`config.mk`:
```
export PLATFORM = asap7
export DESIGN_NAME = turbo_len_mlane
export DESIGN_NICKNAME = d
export VERILOG_FILES = /design/src/rtl/turbo_len_pkg.sv /design/src/rtl/turbo_len_lut.sv /design/src/rtl/turbo_len_mlane.sv
export SDC_FILE = /design/constraint.sdc
export NUM_CORES = 1
export LEC_CHECK = 0
export BUFFER_PORTS_ARGS = -buffer_cell BUFx2_ASAP7_75t_R
export CORE_ASPECT_RATIO = 1.2
export CORE_MARGIN = 1
export CORE_UTILIZATION = 53
export CORNER = WC
export CTS_CLUSTER_SIZE = 20
export DETAILED_ROUTE_END_ITERATION = 10
export GPL_TIMING_DRIVEN = 0
export PLACE_DENSITY_LB_ADDON = 0.15
export SYNTH_ARGS = -nofsm -noshare
export SYNTH_HDL_FRONTEND = slang
export SYNTH_HIERARCHICAL = 1
export SYNTH_MINIMUM_KEEP_SIZE = 0
export SYNTH_SLANG_ARGS = --single-unit
export TNS_END_PERCENT = 1
```
`constraint.sdc`:
```
# times in ps, capacitances in fF
create_clock -name clk -period 452 [get_ports clk]
set_input_delay 67.8 -clock clk [delete_from_list [all_inputs] [get_ports clk]]
set_output_delay 67.8 -clock clk [all_outputs]
set_load 1 [all_outputs]
```
`src/rtl/turbo_len_pkg.sv`:
```
// rtl/turbo_len_pkg.sv - shared constants and types for the turbo length/enable path
package turbo_len_pkg;

   localparam int LEN_MODE0 = 128;
   localparam int LEN_MODE1 = 1088;
   localparam int LEN_MODE2 = 4160;

   // Length mode carried in link_id[5:4]
   typedef enum logic [1:0] {
      MODE_128  = 2'b00,
      MODE_1088 = 2'b01,
      MODE_4160 = 2'b10,
      MODE_CFG  = 2'b11
   } len_mode_e;

   typedef enum logic {
      IDLE = 1'b0,
      RUN  = 1'b1
   } state_e;

endpackage

```
`src/rtl/turbo_len_lut.sv`:
```
// rtl/turbo_len_lut.sv - combinational link_id/cfg_len to turbo block length
module turbo_len_lut
   import turbo_len_pkg::*;
#(
   parameter int ID_W  = 6,
   parameter int LEN_W = 13
) (
   input  logic [ID_W-1:0]  link_id,
   input  logic [LEN_W-1:0] cfg_len,
   output logic [LEN_W-1:0] len
);

   // Low link_id bits select the link, not the length
   logic link_id_unused;
   assign link_id_unused = ^link_id[3:0];

   always_comb begin
      len = cfg_len;
      case (len_mode_e'(link_id[5:4]))
         MODE_128:  len = LEN_W'(LEN_MODE0);
         MODE_1088: len = LEN_W'(LEN_MODE1);
         MODE_4160: len = LEN_W'(LEN_MODE2);
         default:   len = cfg_len;
      endcase
   end

endmodule

```
`src/rtl/turbo_len_mlane.sv`:
```
// rtl/turbo_len_mlane.sv - multi-lane turbo length/enable generator with one-deep pending frame
module turbo_len_mlane
   import turbo_len_pkg::*;
#(
   parameter int LANES = 16,
   parameter int ID_W  = 6,
   parameter int LEN_W = 13,
   parameter int OFF_W = 16
) (
   input  logic             clk,
   input  logic             rst,
   input  logic             din_vld,
   input  logic [ID_W-1:0]  link_id,
   input  logic [LEN_W-1:0] cfg_len,
   input  logic             request,
   output logic [LANES-1:0] enable,
   output logic [OFF_W-1:0] id_offset,
   output logic             wen,
   output logic             dout_vld,
   output logic             busy,
   output logic             ovf_err
);

   localparam int               LW       = $clog2(LANES);
   localparam logic [LEN_W-1:0] LANES_L  = LEN_W'(LANES);
   localparam logic [OFF_W-1:0] OFF_STEP = OFF_W'(LANES);

   state_e             state;
   logic [LEN_W-1:0]   rem_r;
   logic [OFF_W-1:0]   off_r;
   logic               pend_v;
   logic [LEN_W-1:0]   pend_len;
   logic [LEN_W-1:0]   lut_len;

   turbo_len_lut #(
      .ID_W  (ID_W),
      .LEN_W (LEN_W)
   ) u_lut (
      .link_id (link_id),
      .cfg_len (cfg_len),
      .len     (lut_len)
   );

   always_ff @(posedge clk) begin
      if (rst) begin
         state     <= IDLE;
         rem_r     <= '0;
         off_r     <= '0;
         pend_v    <= 1'b0;
         pend_len  <= '0;
         enable    <= '0;
         id_offset <= '0;
         wen       <= 1'b0;
         dout_vld  <= 1'b0;
         busy      <= 1'b0;
         ovf_err   <= 1'b0;
      end else begin
         wen      <= 1'b0;
         dout_vld <= 1'b0;
         case (state)
            IDLE: begin
               if (din_vld) begin
                  state <= RUN;
                  rem_r <= lut_len;
                  off_r <= '0;
                  busy  <= 1'b1;
               end
            end
            RUN: begin
               if (rem_r == '0) begin
                  // Frame complete: chain the pending frame (or a fresh descriptor) without a bubble
                  dout_vld <= 1'b1;
                  off_r    <= '0;
                  if (pend_v) begin
                     rem_r <= pend_len;
                     if (din_vld)
                        pend_len <= lut_len;
                     else
                        pend_v <= 1'b0;
                  end else if (din_vld) begin
                     rem_r <= lut_len;
                  end else begin
                     state <= IDLE;
                     busy  <= 1'b0;
                  end
               end else begin
                  if (request) begin
                     wen       <= 1'b1;
                     id_offset <= off_r;
                     enable    <= (rem_r >= LANES_L) ? {LANES{1'b1}}
                                                     : ~({LANES{1'b1}} << rem_r[LW-1:0]);
                     off_r     <= off_r + OFF_STEP;
                     rem_r     <= (rem_r > LANES_L) ? (rem_r - LANES_L) : '0;
                  end
                  if (din_vld) begin
                     if (pend_v) begin
                        ovf_err <= 1'b1;
                     end else begin
                        pend_v   <= 1'b1;
                        pend_len <= lut_len;
                     end
                  end
               end
            end
         endcase
      end
   end

endmodule

```
==> out/summary.txt <==
Outcome - finished with violations
Failing checks - setup timing
Fin. Hold Viols - 0
CTS root buf - BUFx4
Row count - 43
Num CTS Buffers - 9
Util after Layout - 63.0%
Netlist cell types - 34
Minimum clock period - 455 ps
Setup Crit Path Kind - flop to flop
Clock transition at path regs - 34 ps
Via Count - 4348
Worst Path Max Fanout - 7
Final Max Slew Viols - 0
Die area - 162 um^2
First-pass GRT wire length - 1920 um
CTS tree - built
Share of cells above drive strength 1 - 47.5%
Syn-to-layout area delta - 16.9%
Tcrit/Tclk final - 101%
GRT overflow - 0
Most frequent cells in the layout - BUFx2 (122), DFFHQNx1 (72), INVx1 (62)
Pre-CTS setup slack - -29.3 ps
Arrival @ worst endpoint - 545 ps
Power Dens Cells - 7070 nW/um^2
Max Fclk - 2.20 GHz
Pin count of the biggest net entering global routing - 12
RSZ-0062 raised after global routing - yes
Gr usage total - 9.10%
HP Class - input pin to flop
DRT iter0 DRCs - 118
Syn. warnings - 33
Worst VDD drop - 3.40 mV
Reg2reg setup slack - -3 ps
Commonest non-fill, non-tap cell in the layout - BUFx2
Overall power - 503 uW
Seq/Total Area, Yosys - 34.5%
DP Area - 67.2 um^2
Max-capacitance violation count - 0
CP endpoint - pend_len[0]$_SDFFE_PP0P_
Slew margin rel. - 61.6%
Critical Path Start - rem_r[8]$_SDFFE_PP0P_
Clock Latency Late Sink - 91 ps
Crit start category - flop
M4 Track Usage GR - 2.56%
TritonRoute pass-1 iters - 4
Seq cells post-synth - 72
Mean Syn Cell Area - 0.125 um^2
I/O Pins - 59
Static leakage - 977 nW
Gr busiest metal - M3
CTS Buffer Depth - 2
Clock sink count - 72
Post-Layout Inst Area - 71.2 um^2
Core ar. - 113 um^2
Final GP Congestion - 0.534
Post-Syn Area - 60.9 um^2
RR Endpoint - pend_len[0]$_SDFFE_PP0P_
Vias in the first global route - 4172
Clk_skew - 5.87 ps
Antenna Cells - 0
Reg2Reg Depth - 9
CTS H-tree depth - 3
Grt M3 use - 19.6%
Routed WL - 1160 um
Worst Path Required - 542 ps
Nets - 597
# hold bufs at CTS - 0
Count of final setup violators - 6
Initial core utilization - 54.0%
Vias/cell - 6.54
Post-DRT Antenna Nets - 0
DRC - 0
M2 Use GR - 19.2%
Final WS setup - -2.60 ps
Mapped Cells - 488
Crit. End Element - flop
Routed length per instance - 1.74 um
Detailed placer's ending HPWL - 871 um
Die span in x - 11.8 um
R2r startpoint - rem_r[8]$_SDFFE_PP0P_
Worst Max-Slew Pin Slew - 123 ps
Vert. Die Dim - 13.7 um
Number of port buffers - 49
==> cell type report <==
class / instances / area [um^2]
tap: 86 / 2.51
sequential: 72 / 21.0
multi-input combinational: 275 / 30.3
inverter: 62 / 2.71
buffer: 77 / 7.49
fill: 628 / 41.7
clock inverter: 2 / 0.146
clock buffer: 14 / 1.46
timing repair buffer: 73 / 5.41
tie: 4 / 0.175
==> report_power, final <==
group | total, mW | switching (mW) | internal, mW | leakage [nW]
clock | 0.0946 | 0.0498 | 0.0448 | 25.9
combinational | 0.220 | 0.100 | 0.118 | 761
sequential | 0.189 | 0.00874 | 0.180 | 190
total | 0.503 | 0.159 | 0.343 | 977
==> Yosys cell counts (all sizes together) <==
master,n,area (um^2)
AND2,18,1.57
AND3,19,1.81
AND4,11,1.12
AND5,5,0.933
AO21,24,2.10
AO221,9,1.31
AO31,2,0.467
AO32,2,0.233
AOI21,10,1.17
AOI211,6,1.05
AOI22,2,0.292
AOI221,6,1.22
BUF,78,7.22
DFFHQN,72,21.0
INV,62,2.71
NAND2,25,2.19
NOR2,26,2.45
NOR3,1,0.160
OA21,16,1.63
OA211,39,4.55
OAI21,2,0.233
OR2,7,0.612
OR3,31,2.71
OR4,2,0.204
OR5,1,0.117
TIELO,1,0.0437
XNOR2,11,1.78
==> through the flow <==
stage | setup TNS [ps] | hold WS [ps] | cells
2_1_floorplan | 0 | 76.3 | 491
3_3_place_gp | -536 | 79.1 | 626
3_5_place_dp | -612 | 79.8 | 626
4_1_cts | -3.89 | 41.2 | 665
5_1_grt | -116 | 40.3 | 665
6_report | -8.68 | 44.8 | 665
==> sequential cells by signal, summed over array words and instances (netlist names) <==
register,count
ovf_err,1
busy,1
enable,16
pend_v,1
rem_r,13
off_r,12
state,1
wen,1
dout_vld,1
pend_len,13
id_offset,12
==> cells by family after synthesis <==
| kind of cell | count (synthesis) | synth area share [%] |
|---|---|---|
| simple gates | 146 | 22.8 |
| buf+inv | 140 | 16.3 |
| compound gates | 118 | 23.4 |
| flops | 72 | 34.5 |
| xor+xnor | 11 | 2.92 |
| other cells | 1 | 0.0718 |
==> how the worst min path moves through the flow <==
stage	start	to	slack (ps)	cells after the start
after global placement	ovf_err$_SDFFE_PP0P_	ovf_err$_SDFFE_PP0P_	79	1
final	rst	off_r[10]$_SDFFE_PP0P_	45	4
after floorplan	ovf_err$_SDFFE_PP0P_	ovf_err$_SDFFE_PP0P_	76	1
after detailed placement	ovf_err$_SDFFE_PP0P_	ovf_err$_SDFFE_PP0P_	80	1
after global routing	rst	off_r[10]$_SDFFE_PP0P_	40	4
after CTS	rst	off_r[10]$_SDFFE_PP0P_	41	4
==> critical path, stage by stage, from the launching register on <==
cell and delay (ps):
DFFHQNx1 84, BUFx6f 29, AND4x1 46, BUFx6f 32
AND3x4 43, XNOR2x1 37, BUFx3 51, OR3x1 45
OA211x2 55, BUFx6f 27
==> routing by layer <==
layer | routed length, um | vias up
M1 | - | 1788
M2 | 424 | 2305
M3 | 602 | 219
M4 | 98 | 36
M5 | 29 | 0
M6 | 0 | 0
M7 | 0 | -
==> timing repair <==
item                                    in CTS  in global routing
gates cloned                                 2                  0
pin swaps                                    6                 11
endpoints found under the setup margin      33                 29
setup buffers                               22                  0
resized for setup                           11                  5
Note: power is estimated with default switching activity, not from simulation.
